`src/rtl/fb_arb_pkg.sv`:
```
// Shared types and constants for the frame-buffer read arbiter.
// Latency: n/a (types only). Backpressure: n/a.
// Contents: default frame geometry, RGB565 pixel type, read-tag struct, one-hot helper.
package fb_arb_pkg;

    localparam int IMG_WIDTH_DEF  = 160;
    localparam int IMG_HEIGHT_DEF = 120;
    localparam int PIXELS         = IMG_WIDTH_DEF * IMG_HEIGHT_DEF;

    // Requester id width covers the largest supported requester count (8).
    localparam int ID_W = 3;

    typedef logic [15:0] rgb565_t;

    typedef struct packed {
        logic            valid;
        logic [ID_W-1:0] id;
    } rd_tag_t;

    function automatic logic [7:0] id_to_onehot(input logic [ID_W-1:0] id);
        return 8'd1 << id;
    endfunction

endpackage

```
`src/rtl/fb_read_arbiter_if.sv`:
```
// Bundles the requester side and frame-buffer side signals of fb_read_arbiter.
// Latency: n/a (wiring only). Backpressure: requesters hold req until gnt.
// Optional FB_ARB_STATS_EN adds stall_cnt / grant_cnt statistics outputs.
interface fb_read_arbiter_if #(
    parameter int NUM_REQ    = 4,
    parameter int ADDR_WIDTH = 15
);
    import fb_arb_pkg::*;

    logic                          arb_en;
    logic [NUM_REQ-1:0]            req;
    logic [NUM_REQ*ADDR_WIDTH-1:0] req_addr;
    logic [NUM_REQ-1:0]            gnt;
    logic                          fb_re;
    logic [ADDR_WIDTH-1:0]         fb_addr;
    rgb565_t                       fb_rdata;
    logic [NUM_REQ-1:0]            rvalid;
    rgb565_t                       rdata;
    logic                          busy;
    logic                          addr_err;
`ifdef FB_ARB_STATS_EN
    logic [NUM_REQ*16-1:0]         stall_cnt;
    logic [31:0]                   grant_cnt;
`endif

    // master: requesters + frame-buffer model; slave: the arbiter.
    modport master (
        output arb_en, req, req_addr, fb_rdata,
        input  gnt, fb_re, fb_addr, rvalid, rdata, busy, addr_err
`ifdef FB_ARB_STATS_EN
        , input stall_cnt, grant_cnt
`endif
    );

    modport slave (
        input  arb_en, req, req_addr, fb_rdata,
        output gnt, fb_re, fb_addr, rvalid, rdata, busy, addr_err
`ifdef FB_ARB_STATS_EN
        , output stall_cnt, grant_cnt
`endif
    );

endinterface

```
`src/rtl/rr_arbiter.sv`:
```
// Combinational round-robin winner select: lowest index at or above ptr, wrapping.
// Latency: 0 cycles. Backpressure: none; losers simply see gnt=0.
// Ports: req (requests), ptr (priority start), gnt (one-hot), gnt_id, gnt_vld.
module rr_arbiter #(
    parameter int NUM_REQ = 4,
    parameter int PTR_W   = $clog2(NUM_REQ)
) (
    input  logic [NUM_REQ-1:0] req,
    input  logic [PTR_W-1:0]   ptr,
    output logic [NUM_REQ-1:0] gnt,
    output logic [PTR_W-1:0]   gnt_id,
    output logic               gnt_vld
);

    logic [PTR_W-1:0] idx;

    // Scan offsets from farthest to nearest so the nearest requester at or
    // above ptr overwrites any earlier candidate.
    always_comb begin
        gnt     = '0;
        gnt_id  = '0;
        gnt_vld = 1'b0;
        idx     = '0;
        for (int k = NUM_REQ - 1; k >= 0; k--) begin
            idx = PTR_W'((int'(ptr) + k) % NUM_REQ);
            if (req[idx]) begin
                gnt      = '0;
                gnt[idx] = 1'b1;
                gnt_id   = idx;
                gnt_vld  = 1'b1;
            end
        end
    end

endmodule

```
`src/rtl/fb_read_arbiter.sv`:
```
// Round-robin arbiter sharing one frame-buffer read port among NUM_REQ requesters.
// Latency: gnt same cycle, fb_re/fb_addr +1, rvalid/rdata +2+RD_LATENCY; one grant per cycle.
// Backpressure: req held until gnt; arb_en=0 blocks new grants while in-flight reads drain.
// Ports: clk, reset (async, active-low), bus (fb_read_arbiter_if.slave).
// Optional macro FB_ARB_STATS_EN adds per-requester stall counters and a grant counter.
module fb_read_arbiter
    import fb_arb_pkg::*;
#(
    parameter int NUM_REQ    = 4,
    parameter int IMG_WIDTH  = 160,
    parameter int IMG_HEIGHT = 120,
    parameter int ADDR_WIDTH = $clog2(IMG_WIDTH * IMG_HEIGHT),
    parameter int RD_LATENCY = 1
) (
    input  logic               clk,
    input  logic               reset,
    fb_read_arbiter_if.slave   bus
);

    localparam int PIX   = IMG_WIDTH * IMG_HEIGHT;
    localparam int PTR_W = $clog2(NUM_REQ);
    localparam int NSTG  = RD_LATENCY + 1;

    logic [PTR_W-1:0]      rr_ptr_q, rr_ptr_d;
    logic                  fb_re_q, fb_re_d;
    logic [ADDR_WIDTH-1:0] fb_addr_q, fb_addr_d;
    logic [NUM_REQ-1:0]    rvalid_q, rvalid_d;
    rgb565_t               rdata_q, rdata_d;
    logic                  addr_err_q, addr_err_d;
    rd_tag_t               tag_q [NSTG];
    rd_tag_t               tag_d [NSTG];

    logic [NUM_REQ-1:0]    arb_req;
    logic [NUM_REQ-1:0]    win_gnt;
    logic [PTR_W-1:0]      win_id;
    logic                  win_vld;
    logic [ADDR_WIDTH-1:0] sel_addr;
    logic                  addr_bad;
    logic                  tag_any;

    // Reset is folded in so gnt is low while reset is asserted.
    assign arb_req = bus.req & {NUM_REQ{bus.arb_en & reset}};

    rr_arbiter #(
        .NUM_REQ (NUM_REQ),
        .PTR_W   (PTR_W)
    ) u_rr (
        .req     (arb_req),
        .ptr     (rr_ptr_q),
        .gnt     (win_gnt),
        .gnt_id  (win_id),
        .gnt_vld (win_vld)
    );

    assign bus.gnt  = win_gnt;
    assign sel_addr = bus.req_addr[int'(win_id) * ADDR_WIDTH +: ADDR_WIDTH];
    assign addr_bad = win_vld && (32'(sel_addr) >= 32'(PIX));

    always_comb begin
        rr_ptr_d   = rr_ptr_q;
        fb_re_d    = win_vld;
        fb_addr_d  = fb_addr_q;
        addr_err_d = addr_err_q | addr_bad;
        rvalid_d   = '0;
        rdata_d    = rdata_q;
        tag_any    = 1'b0;

        if (win_vld) begin
            rr_ptr_d  = (int'(win_id) == NUM_REQ - 1) ? '0 : win_id + 1'b1;
            // Out-of-range pixel addresses read pixel 0 instead of wrapping.
            fb_addr_d = addr_bad ? '0 : sel_addr;
        end

        // Tag stage s lines up with the frame buffer s cycles after fb_re;
        // the last stage coincides with valid fb_rdata.
        tag_d[0] = '{valid: win_vld, id: ID_W'(win_id)};
        for (int s = 1; s < NSTG; s++) begin
            tag_d[s] = tag_q[s-1];
        end
        for (int s = 0; s < NSTG; s++) begin
            tag_any = tag_any | tag_q[s].valid;
        end

        if (tag_q[NSTG-1].valid) begin
            rvalid_d = NUM_REQ'(id_to_onehot(tag_q[NSTG-1].id));
            rdata_d  = bus.fb_rdata;
        end
    end

    always_ff @(posedge clk or negedge reset) begin
        if (!reset) begin
            rr_ptr_q   <= '0;
            fb_re_q    <= 1'b0;
            fb_addr_q  <= '0;
            rvalid_q   <= '0;
            rdata_q    <= '0;
            addr_err_q <= 1'b0;
            for (int s = 0; s < NSTG; s++) begin
                tag_q[s] <= '0;
            end
        end else begin
            rr_ptr_q   <= rr_ptr_d;
            fb_re_q    <= fb_re_d;
            fb_addr_q  <= fb_addr_d;
            rvalid_q   <= rvalid_d;
            rdata_q    <= rdata_d;
            addr_err_q <= addr_err_d;
            for (int s = 0; s < NSTG; s++) begin
                tag_q[s] <= tag_d[s];
            end
        end
    end

    assign bus.fb_re    = fb_re_q;
    assign bus.fb_addr  = fb_addr_q;
    assign bus.rvalid   = rvalid_q;
    assign bus.rdata    = rdata_q;
    assign bus.addr_err = addr_err_q;
    assign bus.busy     = fb_re_q | tag_any;

`ifdef FB_ARB_STATS_EN
    logic [NUM_REQ-1:0][15:0] stall_cnt_q, stall_cnt_d;
    logic [31:0]              grant_cnt_q, grant_cnt_d;

    // Stall counts raw req, so cycles blocked by arb_en=0 also count.
    always_comb begin
        stall_cnt_d = stall_cnt_q;
        grant_cnt_d = grant_cnt_q + {31'd0, win_vld};
        for (int i = 0; i < NUM_REQ; i++) begin
            if (bus.req[i] && !win_gnt[i] && stall_cnt_q[i] != 16'hFFFF) begin
                stall_cnt_d[i] = stall_cnt_q[i] + 16'd1;
            end
        end
    end

    always_ff @(posedge clk or negedge reset) begin
        if (!reset) begin
            stall_cnt_q <= '0;
            grant_cnt_q <= '0;
        end else begin
            stall_cnt_q <= stall_cnt_d;
            grant_cnt_q <= grant_cnt_d;
        end
    end

    assign bus.stall_cnt = stall_cnt_q;
    assign bus.grant_cnt = grant_cnt_q;
`endif

endmodule
```
`src/flat_wrapper.sv`:
```
// flat-port wrapper written by rule: the top's interface ports become plain ports
module fb_read_arbiter_flat import fb_arb_pkg::*;
#(
    parameter int NUM_REQ    = 4,
    parameter int IMG_WIDTH  = 160,
    parameter int IMG_HEIGHT = 120,
    parameter int ADDR_WIDTH = $clog2(IMG_WIDTH * IMG_HEIGHT),
    parameter int RD_LATENCY = 1
)
  (clk, reset, bus_arb_en, bus_req, bus_req_addr, bus_fb_rdata, bus_gnt, bus_fb_re, bus_fb_addr, bus_rvalid, bus_rdata, bus_busy, bus_addr_err);
  fb_read_arbiter_if #(.NUM_REQ(NUM_REQ), .ADDR_WIDTH(ADDR_WIDTH)) bus_i ();
  input  logic clk;
  input  logic reset;
  input wire logic [$bits(bus_i.arb_en)-1:0] bus_arb_en;
  input wire logic [$bits(bus_i.req)-1:0] bus_req;
  input wire logic [$bits(bus_i.req_addr)-1:0] bus_req_addr;
  input wire logic [$bits(bus_i.fb_rdata)-1:0] bus_fb_rdata;
  output wire logic [$bits(bus_i.gnt)-1:0] bus_gnt;
  output wire logic [$bits(bus_i.fb_re)-1:0] bus_fb_re;
  output wire logic [$bits(bus_i.fb_addr)-1:0] bus_fb_addr;
  output wire logic [$bits(bus_i.rvalid)-1:0] bus_rvalid;
  output wire logic [$bits(bus_i.rdata)-1:0] bus_rdata;
  output wire logic [$bits(bus_i.busy)-1:0] bus_busy;
  output wire logic [$bits(bus_i.addr_err)-1:0] bus_addr_err;
  assign bus_i.arb_en = bus_arb_en;
  assign bus_i.req = bus_req;
  assign bus_i.req_addr = bus_req_addr;
  assign bus_i.fb_rdata = bus_fb_rdata;
  assign bus_gnt = bus_i.gnt;
  assign bus_fb_re = bus_i.fb_re;
  assign bus_fb_addr = bus_i.fb_addr;
  assign bus_rvalid = bus_i.rvalid;
  assign bus_rdata = bus_i.rdata;
  assign bus_busy = bus_i.busy;
  assign bus_addr_err = bus_i.addr_err;
  fb_read_arbiter #(.NUM_REQ(NUM_REQ), .IMG_WIDTH(IMG_WIDTH), .IMG_HEIGHT(IMG_HEIGHT), .ADDR_WIDTH(ADDR_WIDTH), .RD_LATENCY(RD_LATENCY)) u_core (.clk(clk), .reset(reset), .bus(bus_i));
endmodule
```
`config.mk`:
```
export PLATFORM = ihp-sg13g2
export DESIGN_NAME = fb_read_arbiter_flat
export DESIGN_NICKNAME = d
export VERILOG_FILES = /design/src/rtl/fb_arb_pkg.sv /design/src/rtl/fb_read_arbiter_if.sv /design/src/rtl/rr_arbiter.sv /design/src/rtl/fb_read_arbiter.sv /design/src/flat_wrapper.sv
export SDC_FILE = /design/constraint.sdc
export NUM_CORES = 1
export LEC_CHECK = 0
export ABC_AREA = 1
export BUFFER_PORTS_ARGS = -buffer_cell sg13g2_buf_4
export CAP_MARGIN = 15
export CORE_MARGIN = 35
export CORE_UTILIZATION = 40
export CTS_BUF_LIST = sg13g2_buf_8
export DETAILED_ROUTE_END_ITERATION = 12
export GPL_TIMING_DRIVEN = 0
export PLACE_DENSITY = 0.77
export SLEW_MARGIN = 25
export SYNTH_ARGS = -nofsm -noshare
export SYNTH_HDL_FRONTEND = slang
export SYNTH_SLANG_ARGS = --single-unit
```
`constraint.sdc`:
```
create_clock -name clk -period 1.6 [get_ports clk]
set_input_delay 0.32 -clock clk [delete_from_list [all_inputs] [get_ports clk]]
set_output_delay 0.32 -clock clk [all_outputs]
set_load 0.1 [all_outputs]
```
==> results of run 1 <==
[final cells by class]
cell class | count | area (sq um)
timing repair buffer | 239 | 3126
sequential | 44 | 2159
buffer | 12 | 254.0
multi-input combinational | 238 | 2390
inverter | 24 | 176.0
clock buffer | 9 | 212.3
clock inverter | 4 | 21.77
fill | 506 | 3244
[metal layers]
layer	share of wire	up-vias	track usage
Metal1	-	1590	-
Metal5	0	-	0
Metal4	0.032	0	0.0008318
Metal3	0.47	108	0.1157
Metal2	0.50	1494	0.1578
[per-stage QoR]
stage / cells / worst slack [ns] / util / TNS [ns] / cell area, sq um
final: 570 / -0.5480 / 0.7199 / -9.888 / 8339
after global routing: 570 / -0.6567 / 0.7199 / -12.02 / 8339
after CTS: 558 / -0.4040 / 0.7036 / -6.994 / 8150
after detailed placement: 466 / -1.723 / 0.5926 / -32.62 / 6864
after global placement: 443 / -0.7525 / 0.5782 / -14.13 / 6697
after floorplan: 319 / -0.1718 / - / -0.9517 / 4897
[worst paths after layout]
check                              startpoint                     to  slack (ns)
hold / removal                u_core.tag_d[1]        u_core.tag_q[1]        0.19
hold reg to reg               u_core.tag_d[1]        u_core.tag_q[1]        0.19
max in group asynchronous               reset   u_core.bus.rvalid[1]        0.76
setup reg to reg           u_core.rr_ptr_q[0]  u_core.bus.fb_addr[8]       -0.55
min in group asynchronous               reset     u_core.rr_ptr_q[1]        0.38
setup / recovery           u_core.rr_ptr_q[0]  u_core.bus.fb_addr[8]       -0.55
[critical path, cell delays in order (launching register included)]
cell             delay (ns)
sg13g2_dfrbpq_2        0.21
sg13g2_buf_16          0.09
sg13g2_inv_16          0.02
sg13g2_buf_16          0.07
sg13g2_nand4_1         0.04
sg13g2_buf_4           0.10
sg13g2_buf_8           0.07
sg13g2_nand2_2         0.07
sg13g2_nor2_2          0.10
sg13g2_nor2_2          0.06
sg13g2_inv_1           0.04
sg13g2_nand3_1         0.14
sg13g2_nand2_2         0.08
sg13g2_buf_1           0.08
sg13g2_buf_1           0.06
sg13g2_buf_1           0.07
sg13g2_buf_1           0.07
sg13g2_buf_1           0.07
sg13g2_nand2_1         0.05
sg13g2_a22oi_1         0.15
sg13g2_nor2_2          0.07
sg13g2_nand2_2         0.04
sg13g2_nand2_2         0.07
sg13g2_buf_8           0.09
sg13g2_buf_16          0.08
sg13g2_nand2_2         0.04
sg13g2_nand2_2         0.04
[layout by cell type (no fill, tap or decap)]
| master | n |
|---|---|
| sg13g2_buf_4 | 126 |
| sg13g2_buf_1 | 90 |
| sg13g2_nand2_2 | 42 |
| sg13g2_dfrbpq_1 | 42 |
| sg13g2_nand2b_1 | 39 |
| sg13g2_nand3_1 | 37 |
| sg13g2_nand2_1 | 35 |
| sg13g2_buf_8 | 24 |
| sg13g2_inv_1 | 20 |
| sg13g2_a21oi_1 | 19 |
| sg13g2_mux2_1 | 16 |
| sg13g2_o21ai_1 | 14 |
| sg13g2_buf_16 | 10 |
| sg13g2_buf_2 | 10 |
| sg13g2_nor2_2 | 9 |
| sg13g2_inv_2 | 6 |
| sg13g2_a21oi_2 | 6 |
| sg13g2_a22oi_1 | 5 |
| sg13g2_nor3_1 | 4 |
| sg13g2_nand4_1 | 3 |
| sg13g2_and2_1 | 2 |
| sg13g2_nor2_1 | 2 |
| sg13g2_dfrbpq_2 | 2 |
| sg13g2_inv_16 | 1 |
| sg13g2_inv_4 | 1 |
| sg13g2_nor2b_1 | 1 |
| sg13g2_nor2b_2 | 1 |
| sg13g2_nand2b_2 | 1 |
| sg13g2_or2_1 | 1 |
| sg13g2_a21o_1 | 1 |
[repair_timing]
item / 4_1_cts / 5_1_grt
pin swaps: 24 / 24
setup buffers: 85 / 23
endpoints found under the setup margin: 25 / 23
gates resized for setup: 63 / 22
[registers in the layout, indices dropped and copies added (netlist names)]
register,cells
u_core.tag_d,2
u_core.bus.fb_re,1
u_core.bus.rdata,16
u_core.bus.fb_addr,15
u_core.tag_q,3
u_core.bus.rvalid,4
u_core.bus.addr_err,1
u_core.rr_ptr_q,2
[logic make-up (layout without fill, tap and decap cells)]
logic type             Yosys count  count (layout)  synth area share
AO/OA/AOI/OAI                   45              45           0.08930
buffers and inverters           37             288           0.07470
flip-flops                      44              44            0.4460
multiplexers                    16              16           0.06006
AND/OR/NAND/NOR                177             177            0.3300
==> impl_metrics.sql, run 1 <==
INSERT INTO impl_metrics (metric_group, metric, value, unit) VALUES
('status', 'outcome', 'finished with violations', ''),
('status', 'violations_in_the_final_reports', 'setup timing', ''),
('sta', 'fin_worst_skew', '0.001560', 'ns'),
('routing', 'dr_total_vias', '3192', ''),
('sta', 'finalHoldViolations', '0', ''),
('cts', 'cts_tree', 'built', ''),
('sta', 'timing.final.max_slew_violations', '0', ''),
('cts', 'worstSkewPairLatency', '0.17', 'ns'),
('logic_synthesis', 'yosys-top-cells-area', 'sg13g2_dfrbpq_1 (45%), sg13g2_nand2_2 (7.7%), sg13g2_nand2b_1 (7.3%)', ''),
('routing', 'route.metal4.wl', '560', 'microns'),
('logic_synthesis', 'ys.flop_type', 'sg13g2_dfrbpq_1', ''),
('floorplan', 'boundaryPins', '125', ''),
('floorplan', 'core.rowCount', '28', ''),
('global_routing', 'first_pass_grt_wire_length', '23870', 'microns'),
('worst_setup_path', 'worstPathArrival', '2.21', 'ns'),
('logic_synthesis', 'synthTopCellsByCount', 'sg13g2_dfrbpq_1 (44), sg13g2_nand2_1 (43), sg13g2_nand2b_1 (39)', ''),
('routing', 'vias_per_cell', '5.600', ''),
('worst_setup_path', 'worst_r2r_path_depth', '26', ''),
('cts', 'clock-root-buffer', 'sg13g2_buf_8', ''),
('floorplan', 'die_height', '179.9', 'microns'),
('sta', 'maxClockFrequency', '0.4656', 'GHz'),
('floorplan', 'dieArea', '32370', 'sq um'),
('routing', 'detailedRoute.firstPassIterationCount', '4', ''),
('logic_synthesis', 'synthMostInstantiatedCell', 'sg13g2_dfrbpq_1', ''),
('placement', 'globalplace.congestion', '0.5981', ''),
('logic_synthesis', 'netlist-cell-type-count', '27', ''),
('worst_setup_path', 'required', '1.66', 'ns'),
('global_routing', 'grt_pass1_vias', '3261', ''),
('routing', 'metal3WireLength', '8137', 'microns'),
('placement', 'dp_hpwl', '12720', 'microns'),
('logic_synthesis', 'synth_top_area_cell', 'sg13g2_dfrbpq_1', ''),
('logic_synthesis', 'yosysSeqAreaShare', '0.4460', ''),
('layout', 'area.growth.synth_to_final', '72.52', '%'),
('routing', 'drt-initial-drc-count', '232', ''),
('worst_setup_path', 'path_max_fanout', '8', ''),
('routing', 'routedLengthmetal2', '8645', 'microns'),
('floorplan', 'well_tap_count', '0', ''),
('routing', 'postRouteAntennaNets', '0', ''),
('logic_synthesis', 'syn-mean-instance-area', '15.15', 'sq um'),
('floorplan', 'floorplan.initialDensity', '0.4173', ''),
('sta', 'hold-worst-slack', '0.1933', 'ns'),
('placement', 'buffer_ports.inserted', '124', ''),
('cts', 'clkSlewWorstSetupHoldPaths', '0.03', 'ns'),
('sta', 'timing.final.crit_share', '1.342', ''),
('job', 'maximum_capacitance_violations', '0', ''),
('sta', 'fin_crit', '2.148', 'ns'),
('global_routing', 'grt_antenna_before_repair', '0', ''),
('cts', 'ctsHtreeMaxLevel', '3', ''),
('logic_synthesis', 'number_of_register_bits_inferred_by_synthesis', '44', ''),
('worst_hold_path', 'timing.hold.worst.class', 'flip-flop to flip-flop', ''),
('sta', 'fanout_violations', '0', ''),
('sta', 'worst-slew-pin-transition', '0.2304', 'ns'),
('floorplan', 'core_region_area', '11580', 'sq um'),
('logic_synthesis', 'syn-instance-count', '319', ''),
('routing', 'route.detailed.wl_per_inst', '30.43', 'microns'),
('sta', 'post_route_setup_slack', '-0.5480', 'ns'),
('logic_synthesis', 'syn_nets', '402', ''),
('worst_setup_path', 'crit_type', 'flip-flop to flip-flop', ''),
('logic_synthesis', 'netlist_area', '4834', 'sq um'),
('global_routing', 'globalRouteOverflowTotal', '0', ''),
('global_routing', 'track_usage', '0.06752', ''),
('cts', 'holdBufCountCts', '0', ''),
('layout', 'number_of_antenna_repair_diodes', '0', ''),
('worst_hold_path', 'min_path_cells', '0', ''),
('sta', 'slew_headroom', '0.9081', ''),
('floorplan', 'floorplan_die_width', '179.9', 'microns'),
('sta', 'rsz0062_at_grt', 'yes', ''),
('global_routing', 'grt_max_degree', '9', ''),
('sta', 'setup_viol', '21', ''),
('routing', 'routed_wl', '17340', 'microns'),
('logic_synthesis', 'synth-warning-count', '1', ''),
('cts', 'cts.sink_count', '44', ''),
('layout', 'drive_gt1_frac', '0.4193', ''),
('logic_synthesis', 'post-synth-top-area-fraction', '0.4460', ''),
('cts', 'cts-root-to-sink-buffers', '2', ''),
('worst_setup_path', 'element_type_at_the_critical_path_end', 'flip-flop', ''),
('routing', 'drc', '0', ''),
('cts', 'numCtsBuffers', '9', ''),
('worst_setup_path', 'cp-start-kind', 'flip-flop', ''),
('layout', 'num-nets-final', '651', '');
Power of run 1 is left out: the tool's default activity adds up to more than one toggle a clock period on the data nets, which glitch-free logic cannot reach.
==> run 2: changes to the inputs <==
REMOVE_ABC_BUFFERS = 1   (was default)
SYNTH_HIERARCHICAL = 1   (was default)
==> run 2 against run 1 <==
  * The flow still finishes with violations (setup timing)
  * Design area is 7.9% lower
  * Synthesized cell count is 9.1% lower
  * Die area is 2.5% lower
  * Worst hold slack worse by 0.0028 ns
  * Largest cell class unchanged
==> impl_metrics.sql, run 2 <==
INSERT INTO impl_metrics (metric_group, metric, value, unit) VALUES
('routing', 'routedLengthmetal2', '8276', 'microns'),
('worst_setup_path', 'path_max_fanout', '8', ''),
('cts', 'cts.sink_count', '44', ''),
('cts', 'holdBufCountCts', '0', ''),
('floorplan', 'floorplan.initialDensity', '0.4225', ''),
('pwr', 'vdd_drop_max', '15840', 'uV'),
('logic_synthesis', 'synth-warning-count', '5', ''),
('logic_synthesis', 'syn-mean-instance-area', '15.99', 'sq um'),
('global_routing', 'grt_antenna_before_repair', '0', ''),
('layout', 'num-nets-final', '594', ''),
('routing', 'route.metal4.wl', '1221', 'microns'),
('floorplan', 'core.rowCount', '27', ''),
('status', 'violations_in_the_final_reports', 'setup timing', ''),
('sta', 'rsz0062_at_grt', 'yes', ''),
('layout', 'drive_gt1_frac', '0.4854', ''),
('sta', 'fin_crit', '2.056', 'ns'),
('sta', 'fin_worst_skew', '0.006894', 'ns'),
('logic_synthesis', 'yosysSeqAreaShare', '0.4650', ''),
('cts', 'cts-root-to-sink-buffers', '2', ''),
('floorplan', 'boundaryPins', '125', ''),
('sta', 'maxClockFrequency', '0.4864', 'GHz'),
('layout', 'layoutNonFillerInstCount', '513', ''),
('worst_setup_path', 'cp-start-kind', 'flip-flop', ''),
('routing', 'metal3WireLength', '7236', 'microns'),
('placement', 'post-place-ws', '-1.655', 'ns'),
('global_routing', 'first_pass_grt_wire_length', '22930', 'microns'),
('cts', 'clock-root-buffer', 'sg13g2_buf_8', ''),
('cts', 'ctsHtreeMaxLevel', '3', ''),
('routing', 'detailedRoute.firstPassIterationCount', '4', ''),
('global_routing', 'track_usage', '0.06713', ''),
('floorplan', 'die_height', '177.7', 'microns'),
('logic_synthesis', 'synth_top_area_cell', 'sg13g2_dfrbpq_1', ''),
('logic_synthesis', 'synthTopCellsByCount', 'sg13g2_nand2_1 (57), sg13g2_dfrbpq_1 (44), sg13g2_nand2_2 (21)', ''),
('sta', 'post_route_setup_slack', '-0.4561', 'ns'),
('worst_hold_path', 'timing.hold.worst.class', 'flip-flop to flip-flop', ''),
('global_routing', 'busiest_layer_in_global_routing', 'Metal2', ''),
('worst_setup_path', 'critical-path-slowest-cell', 'sg13g2_dfrbpq_2', ''),
('routing', 'dr_total_vias', '3020', ''),
('floorplan', 'dieArea', '31560', 'sq um'),
('sta', 'finalHoldViolations', '0', ''),
('logic_synthesis', 'netlist_area', '4636', 'sq um'),
('logic_synthesis', 'netlist-cell-type-count', '28', ''),
('worst_setup_path', 'element_type_at_the_critical_path_end', 'flip-flop', ''),
('routing', 'drc', '0', ''),
('pwr', 'clock_power_share', '0.079', ''),
('logic_synthesis', 'syn-instance-count', '290', ''),
('logic_synthesis', 'ys.flop_type', 'sg13g2_dfrbpq_1', ''),
('global_routing', 'grt_max_degree', '9', ''),
('placement', 'buffer_ports.inserted', '124', ''),
('worst_setup_path', 'timing.critical_path.max_delay_family', 'simple AND/OR/NAND/NOR gates', ''),
('pwr', 'power.sequential.fraction', '0.265', ''),
('logic_synthesis', 'post-synth-top-area-fraction', '0.4650', ''),
('worst_setup_path', 'required', '1.65', 'ns'),
('layout', 'final_util', '0.7002', ''),
('sta', 'setup_viol', '21', ''),
('logic_synthesis', 'number_of_register_bits_inferred_by_synthesis', '44', ''),
('worst_setup_path', 'worstPathArrival', '2.10', 'ns'),
('global_routing', 'gr-usage-metal2', '0.1641', ''),
('worst_setup_path', 'path_buf_inv', '8', ''),
('floorplan', 'core_region_area', '10970', 'sq um'),
('cts', 'worstSkewPairLatency', '0.17', 'ns'),
('routing', 'drt-initial-drc-count', '274', ''),
('sta', 'timing.final.crit_share', '1.285', ''),
('sta', 'worst-slew-pin-transition', '0.2316', 'ns'),
('placement', 'dp_hpwl', '12180', 'microns'),
('logic_synthesis', 'synthMostInstantiatedCell', 'sg13g2_nand2_1', ''),
('pwr', 'power.combinational.fraction', '0.656', ''),
('pwr', 'switching_share', '0.4550', ''),
('routing', 'postRouteAntennaNets', '0', ''),
('pwr', 'p_leak', '287.9', 'nW'),
('pwr', 'power-per-cell-area', '1179', 'nW/um^2'),
('global_routing', 'grt_pass1_vias', '2928', ''),
('cts', 'clkSlewWorstSetupHoldPaths', '0.03', 'ns'),
('pwr', 'net-switching-power', '4.124', 'mW'),
('logic_synthesis', 'yosys-top-cells-area', 'sg13g2_dfrbpq_1 (47%), sg13g2_nand2_1 (8.9%), sg13g2_mux2_1 (6.3%)', ''),
('layout', 'layout_common_cells', 'sg13g2_buf_4 (118), sg13g2_buf_1 (71), sg13g2_nand2_2 (51), sg13g2_dfrbpq_1 (42), sg13g2_buf_8 (28)', ''),
('global_routing', 'gr-usage-metal4', '0.003227', ''),
('layout', 'finish.instance_area', '7684', 'sq um'),
('floorplan', 'well_tap_count', '0', ''),
('pwr', 'internal_power', '4.939', 'mW'),
('floorplan', 'floorplan_die_width', '177.7', 'microns'),
('layout', 'area.growth.synth_to_final', '65.75', '%'),
('global_routing', 'globalRouteOverflowTotal', '0', ''),
('routing', 'vias_per_cell', '5.887', ''),
('sta', 'fanout_violations', '0', ''),
('placement', 'cells_after_dpl', '433', ''),
('layout', 'most_common_library_cell_in_the_layout_ignoring_fill_and_taps', 'sg13g2_buf_4', ''),
('worst_setup_path', 'cp_common_cell', 'sg13g2_nand2_2', ''),
('cts', 'cts_tree', 'built', ''),
('cts', 'numCtsBuffers', '9', ''),
('worst_setup_path', 'critical-path-max-stage-delay', '0.20', 'ns'),
('placement', 'postPlaceCellArea', '6394', 'sq um'),
('placement', 'globalplace.congestion', '0.6023', ''),
('sta', 'hold-worst-slack', '0.1905', 'ns'),
('worst_setup_path', 'crit_type', 'flip-flop to flip-flop', ''),
('routing', 'routed_wl', '16740', 'microns'),
('routing', 'route.detailed.wl_per_inst', '32.62', 'microns'),
('status', 'outcome', 'finished with violations', ''),
('layout', 'max_ffs_per_register', '16', ''),
('sta', 'slew_headroom', '0.9076', ''),
('global_routing', 'global_route.usage.metal3', '0.1074', ''),
('sta', 'timing.final.max_slew_violations', '0', ''),
('job', 'maximum_capacitance_violations', '0', ''),
('layout', 'number_of_antenna_repair_diodes', '0', '');
==> run 2: changes by cell type after synthesis, moves of 3 or more <==
cell	change
sg13g2_nor2_1	+11
sg13g2_a22oi_1	+12
sg13g2_nand2_1	+14
sg13g2_nor2_2	+3
sg13g2_nor3_1	+7
sg13g2_nand3_1	-26
sg13g2_nand2b_1	-28
sg13g2_a21oi_1	-12
sg13g2_and3_1	+4
sg13g2_nand2_2	-13
==> run 2: kinds of logic (layout without fill, tap and decap cells) <==
logic type | count (synthesis) | in the layout | share of synthesized area
xor+xnor | 2 | 2 | 0.006263
buf+inv | 35 | 258 | 0.09081
compound gates | 45 | 45 | 0.09655
flops | 44 | 44 | 0.4650
simple gates | 148 | 148 | 0.2787
mux | 16 | 16 | 0.06263
==> run 2: area by class of cell <==
| cell class | count | area, sq um |
|---|---|---|
| clock inverters | 4 | 21.77 |
| multi-input cells | 211 | 2239 |
| repair buffers | 222 | 2876 |
| flip-flops and latches | 44 | 2159 |
| fillers | 494 | 3290 |
| inverters | 23 | 176.0 |
| clock buffers | 9 | 212.3 |
==> run 2: layer usage <==
layer   share of wire  vias up
Metal1              -     1451
Metal2           0.49     1407
Metal3           0.43      158
Metal4          0.073        4
Metal5        0.00012        -
==> run 2: worst paths after layout <==
path,start,endpoint,slack (ns),depth (start not counted)
setup / recovery,u_core/rr_ptr_q[0],u_core/bus.fb_addr[11],-0.46,27
hold / removal,u_core/tag_d[0],u_core/tag_q[0],0.19,0
setup reg to reg,u_core/rr_ptr_q[0],u_core/bus.fb_addr[11],-0.46,27
hold reg to reg,u_core/tag_d[0],u_core/tag_q[0],0.19,0
max in group asynchronous,reset,u_core/bus.rdata[13],0.42,5
min in group asynchronous,reset,u_core/bus.fb_addr[12],0.47,2
==> run 2: timing repair <==
item                                    4_1_cts  5_1_grt
endpoints found under the setup margin       25       24
setup buffers                                61       18
resized for setup                            92       28
pin swaps                                    30       25
==> run 2: power by group through the flow <==
| stage | sequential [mW] | combinational [mW] | clock [mW] |
|---|---|---|---|
| floorplan | 3.80 | 1.75 | 0 |
| global placement | 2.46 | 4.24 | 0 |
| detailed placement | 2.39 | 4.59 | 0 |
| CTS | 2.40 | 5.54 | 0.715 |
| global route | 2.44 | 6.27 | 0.761 |
| finish | 2.40 | 5.95 | 0.714 |
==> run 2: per-stage QoR <==
stage	TNS [ns]	power, mW
after floorplan	-11.41	5.548
after global placement	-28.23	6.691
after detailed placement	-29.80	6.984
after CTS	-5.287	8.658
after global routing	-9.844	9.464
final	-7.032	9.063
Note: power is estimated with default switching activity, not from simulation.
==> run 3: changes to the inputs <==
CTS_CLUSTER_DIAMETER = 100   (was default)
SETUP_SLACK_MARGIN = 0.4   (was default)
==> run 3 against run 2 <==
  * The run still ends with setup timing unresolved
  * Total power up 2.7%
  * Non-clock buffer count up 13
  * Worst setup slack worse by 0.12 ns
  * Worst hold slack worse by 0.0018 ns
  * Sequential power about the same
  * Flip-flop and latch count unchanged
  * Wire length up 0.66%
  * Clock-buffer cell count unchanged
  * Register-to-register slack worse by 0.10 ns
  * Clock skew about the same
  * Critical path type is now primary input to flip-flop
==> impl_metrics.sql, run 3 (synthesis gave the netlist of run 2 again) <==
INSERT INTO impl_metrics (metric_group, metric, value, unit) VALUES
('job', 'maximum_capacitance_violations', '0', ''),
('routing', 'detailedRoute.firstPassIterationCount', '4', ''),
('placement', 'dp_hpwl', '12180', 'microns'),
('worst_setup_path', 'setup_slack_reg_to_reg', '-0.56', 'ns'),
('routing', 'vias_per_cell', '5.825', ''),
('layout', 'multi_input_area', '2217', 'sq um'),
('placement', 'post-place-ws', '-1.655', 'ns'),
('worst_setup_path', 'cp_common_cell', 'sg13g2_nand2_2', ''),
('sta', 'fin_crit', '2.172', 'ns'),
('global_routing', 'globalRouteOverflowTotal', '0', ''),
('pwr', 'net-switching-power', '4.177', 'mW'),
('status', 'violations_in_the_final_reports', 'setup timing', ''),
('sta', 'slew_headroom', '0.9054', ''),
('routing', 'routed_wl', '16850', 'microns'),
('pwr', 'power-per-cell-area', '1179', 'nW/um^2'),
('worst_setup_path', 'worstPathArrival', '2.23', 'ns'),
('global_routing', 'grt_max_degree', '9', ''),
('floorplan', 'die_height', '177.7', 'microns'),
('routing', 'drt-initial-drc-count', '221', ''),
('sta', 'post_route_setup_slack', '-0.5721', 'ns'),
('cts', 'cts-root-to-sink-buffers', '2', ''),
('sta', 'timing.final.max_slew_violations', '0', ''),
('global_routing', 'first_pass_grt_wire_length', '23770', 'microns'),
('layout', 'drive_gt1_frac', '0.4753', ''),
('layout', 'max_ffs_per_register', '16', ''),
('sta', 'rsz0062_at_grt', 'yes', ''),
('pwr', 'design_power_total', '9.308', 'mW'),
('sta', 'timing.final.crit_share', '1.358', ''),
('floorplan', 'floorplan.initialDensity', '0.4225', ''),
('sta', 'worst-slew-pin-transition', '0.2373', 'ns'),
('cts', 'clock-root-buffer', 'sg13g2_buf_8', ''),
('layout', 'layoutNonFillerInstCount', '526', ''),
('worst_setup_path', 'endpoint', 'u_core/bus.fb_addr[11]', ''),
('pwr', 'vdd_drop_max', '12010', 'uV'),
('layout', 'nFillCells', '479', ''),
('pwr', 'power.combinational.fraction', '0.667', ''),
('worst_setup_path', 'path_max_fanout', '8', ''),
('floorplan', 'well_tap_count', '0', ''),
('pwr', 'switching_share', '0.4487', ''),
('floorplan', 'dieArea', '31560', 'sq um'),
('routing', 'dr_total_vias', '3064', ''),
('layout', 'finish.instance_area', '7898', 'sq um'),
('worst_setup_path', 'regToRegEndpoint', 'u_core/bus.fb_addr[11]', ''),
('floorplan', 'floorplan_die_width', '177.7', 'microns'),
('worst_setup_path', 'required', '1.66', 'ns'),
('layout', 'num-nets-final', '607', ''),
('sta', 'fanout_violations', '0', ''),
('sta', 'fin_worst_skew', '0.006909', 'ns'),
('worst_hold_path', 'timing.hold.worst.class', 'flip-flop to flip-flop', ''),
('sta', 'setup_viol', '23', ''),
('worst_setup_path', 'element_type_at_the_critical_path_end', 'flip-flop', ''),
('layout', 'layout_common_cells', 'sg13g2_buf_4 (121), sg13g2_buf_1 (77), sg13g2_nand2_2 (45), sg13g2_dfrbpq_1 (42), sg13g2_nand2_1 (33)', ''),
('pwr', 'clock_power_share', '0.076', ''),
('cts', 'numCtsBuffers', '9', ''),
('sta', 'maxClockFrequency', '0.4604', 'GHz'),
('worst_setup_path', 'cp-start-kind', 'primary input', ''),
('worst_setup_path', 'worst_r2r_path_depth', '25', ''),
('pwr', 'internal_power', '5.131', 'mW'),
('worst_setup_path', 'crit_type', 'primary input to flip-flop', ''),
('layout', 'sequential_cell_area', '2159', 'sq um'),
('pwr', 'p_leak', '281.2', 'nW'),
('floorplan', 'boundaryPins', '125', ''),
('routing', 'route.detailed.wl_per_inst', '32.03', 'microns'),
('routing', 'drc', '0', ''),
('floorplan', 'core.rowCount', '27', ''),
('global_routing', 'track_usage', '0.06927', ''),
('worst_setup_path', 'critical-path-max-stage-delay', '0.12', 'ns'),
('pwr', 'power.sequential.fraction', '0.257', ''),
('worst_setup_path', 'critical_path.startpoint', 'reset', ''),
('routing', 'postRouteAntennaNets', '0', ''),
('placement', 'postPlaceCellArea', '6394', 'sq um'),
('placement', 'buffer_ports.inserted', '124', ''),
('worst_setup_path', 'critical-path-slowest-cell', 'sg13g2_buf_8', ''),
('global_routing', 'grt_antenna_before_repair', '0', ''),
('global_routing', 'grt_pass1_vias', '3050', ''),
('placement', 'globalplace.congestion', '0.6023', ''),
('placement', 'cells_after_dpl', '433', ''),
('cts', 'cts.sink_count', '44', ''),
('cts', 'ctsHtreeMaxLevel', '3', ''),
('cts', 'cts_tree', 'built', ''),
('cts', 'clkSlewWorstSetupHoldPaths', '0.03', 'ns'),
('layout', 'area.growth.synth_to_final', '70.37', '%'),
('worst_setup_path', 'crit-reg2reg-launch', 'u_core/rr_ptr_q[0]', ''),
('cts', 'worstSkewPairLatency', '0.17', 'ns'),
('sta', 'finalHoldViolations', '0', ''),
('layout', 'number_of_antenna_repair_diodes', '0', ''),
('floorplan', 'core_region_area', '10970', 'sq um'),
('layout', 'most_common_library_cell_in_the_layout_ignoring_fill_and_taps', 'sg13g2_buf_4', ''),
('status', 'outcome', 'finished with violations', '');
[run 3: cell types whose count changed in the layout (fill, tap and decap cells not counted), moves of 3 or more]
| cell | change |
|---|---|
| sg13g2_buf_4 | +3 |
| sg13g2_nand2_2 | -6 |
| sg13g2_nand2_1 | +6 |
| sg13g2_buf_1 | +6 |
| sg13g2_buf_16 | +3 |
[run 3: worst min path at each step]
stage | endpoint | cells after the start | slack [ns] | from
final | u_core/tag_q[0] | 0 | 0.19 | u_core/tag_d[0]
after floorplan | u_core/tag_q[0] | 0 | 0.18 | u_core/tag_d[0]
after CTS | u_core/tag_q[0] | 0 | 0.19 | u_core/tag_d[0]
after detailed placement | u_core/tag_q[0] | 0 | 0.18 | u_core/tag_d[0]
after global placement | u_core/tag_q[0] | 0 | 0.18 | u_core/tag_d[0]
after global routing | u_core/tag_q[0] | 0 | 0.20 | u_core/tag_d[0]
[run 3: per-stage QoR]
stage	util	hold slack, ns	TNS, ns
after floorplan	-	0.1836	-11.41
after global placement	0.5622	0.1847	-28.23
after detailed placement	0.5827	0.1842	-29.80
after CTS	0.7050	0.1889	-6.450
after global routing	0.7197	0.1964	-13.08
final	0.7197	0.1887	-10.22
[run 3: area by class of cell]
type | instances | area share
flip-flops and latches | 44 | 0.2734
repair buffers | 235 | 0.3954
clock buffers | 9 | 0.02688
clock inverters | 4 | 0.002757
inverters | 23 | 0.02091
multi-input cells | 211 | 0.2807
[run 3: power groups by stage]
stage	logic [mW]	clock network (mW)	registers, mW
2_1_floorplan	1.75	0	3.80
3_3_place_gp	4.24	0	2.46
3_5_place_dp	4.59	0	2.39
4_1_cts	5.85	0.715	2.39
5_1_grt	6.54	0.754	2.42
6_report	6.21	0.706	2.39
[run 3: timing repair]
action / CTS / global route
setup endpoints to repair: 26 / 26
pin swaps: 28 / 19
endpoints found under the hold margin: 0 / 0
gates resized for setup: 113 / 11
hold buffers: 0 / 0
setup buffers: 65 / 15
[run 3: worst max-delay path: cells and delay by family]
kind | cells | cell delay, ns
AO/OA/AOI/OAI | 3 | 0.29
AND/OR/NAND/NOR | 15 | 0.96
buffers and inverters | 8 | 0.67
[run 3: routing by layer]
| metal | track usage | wire length [microns] |
|---|---|---|
| Metal3 | 0.1087 | 7239 |
| Metal5 | 0 | 0 |
| Metal4 | 0.004630 | 919 |
| Metal2 | 0.1707 | 8688 |
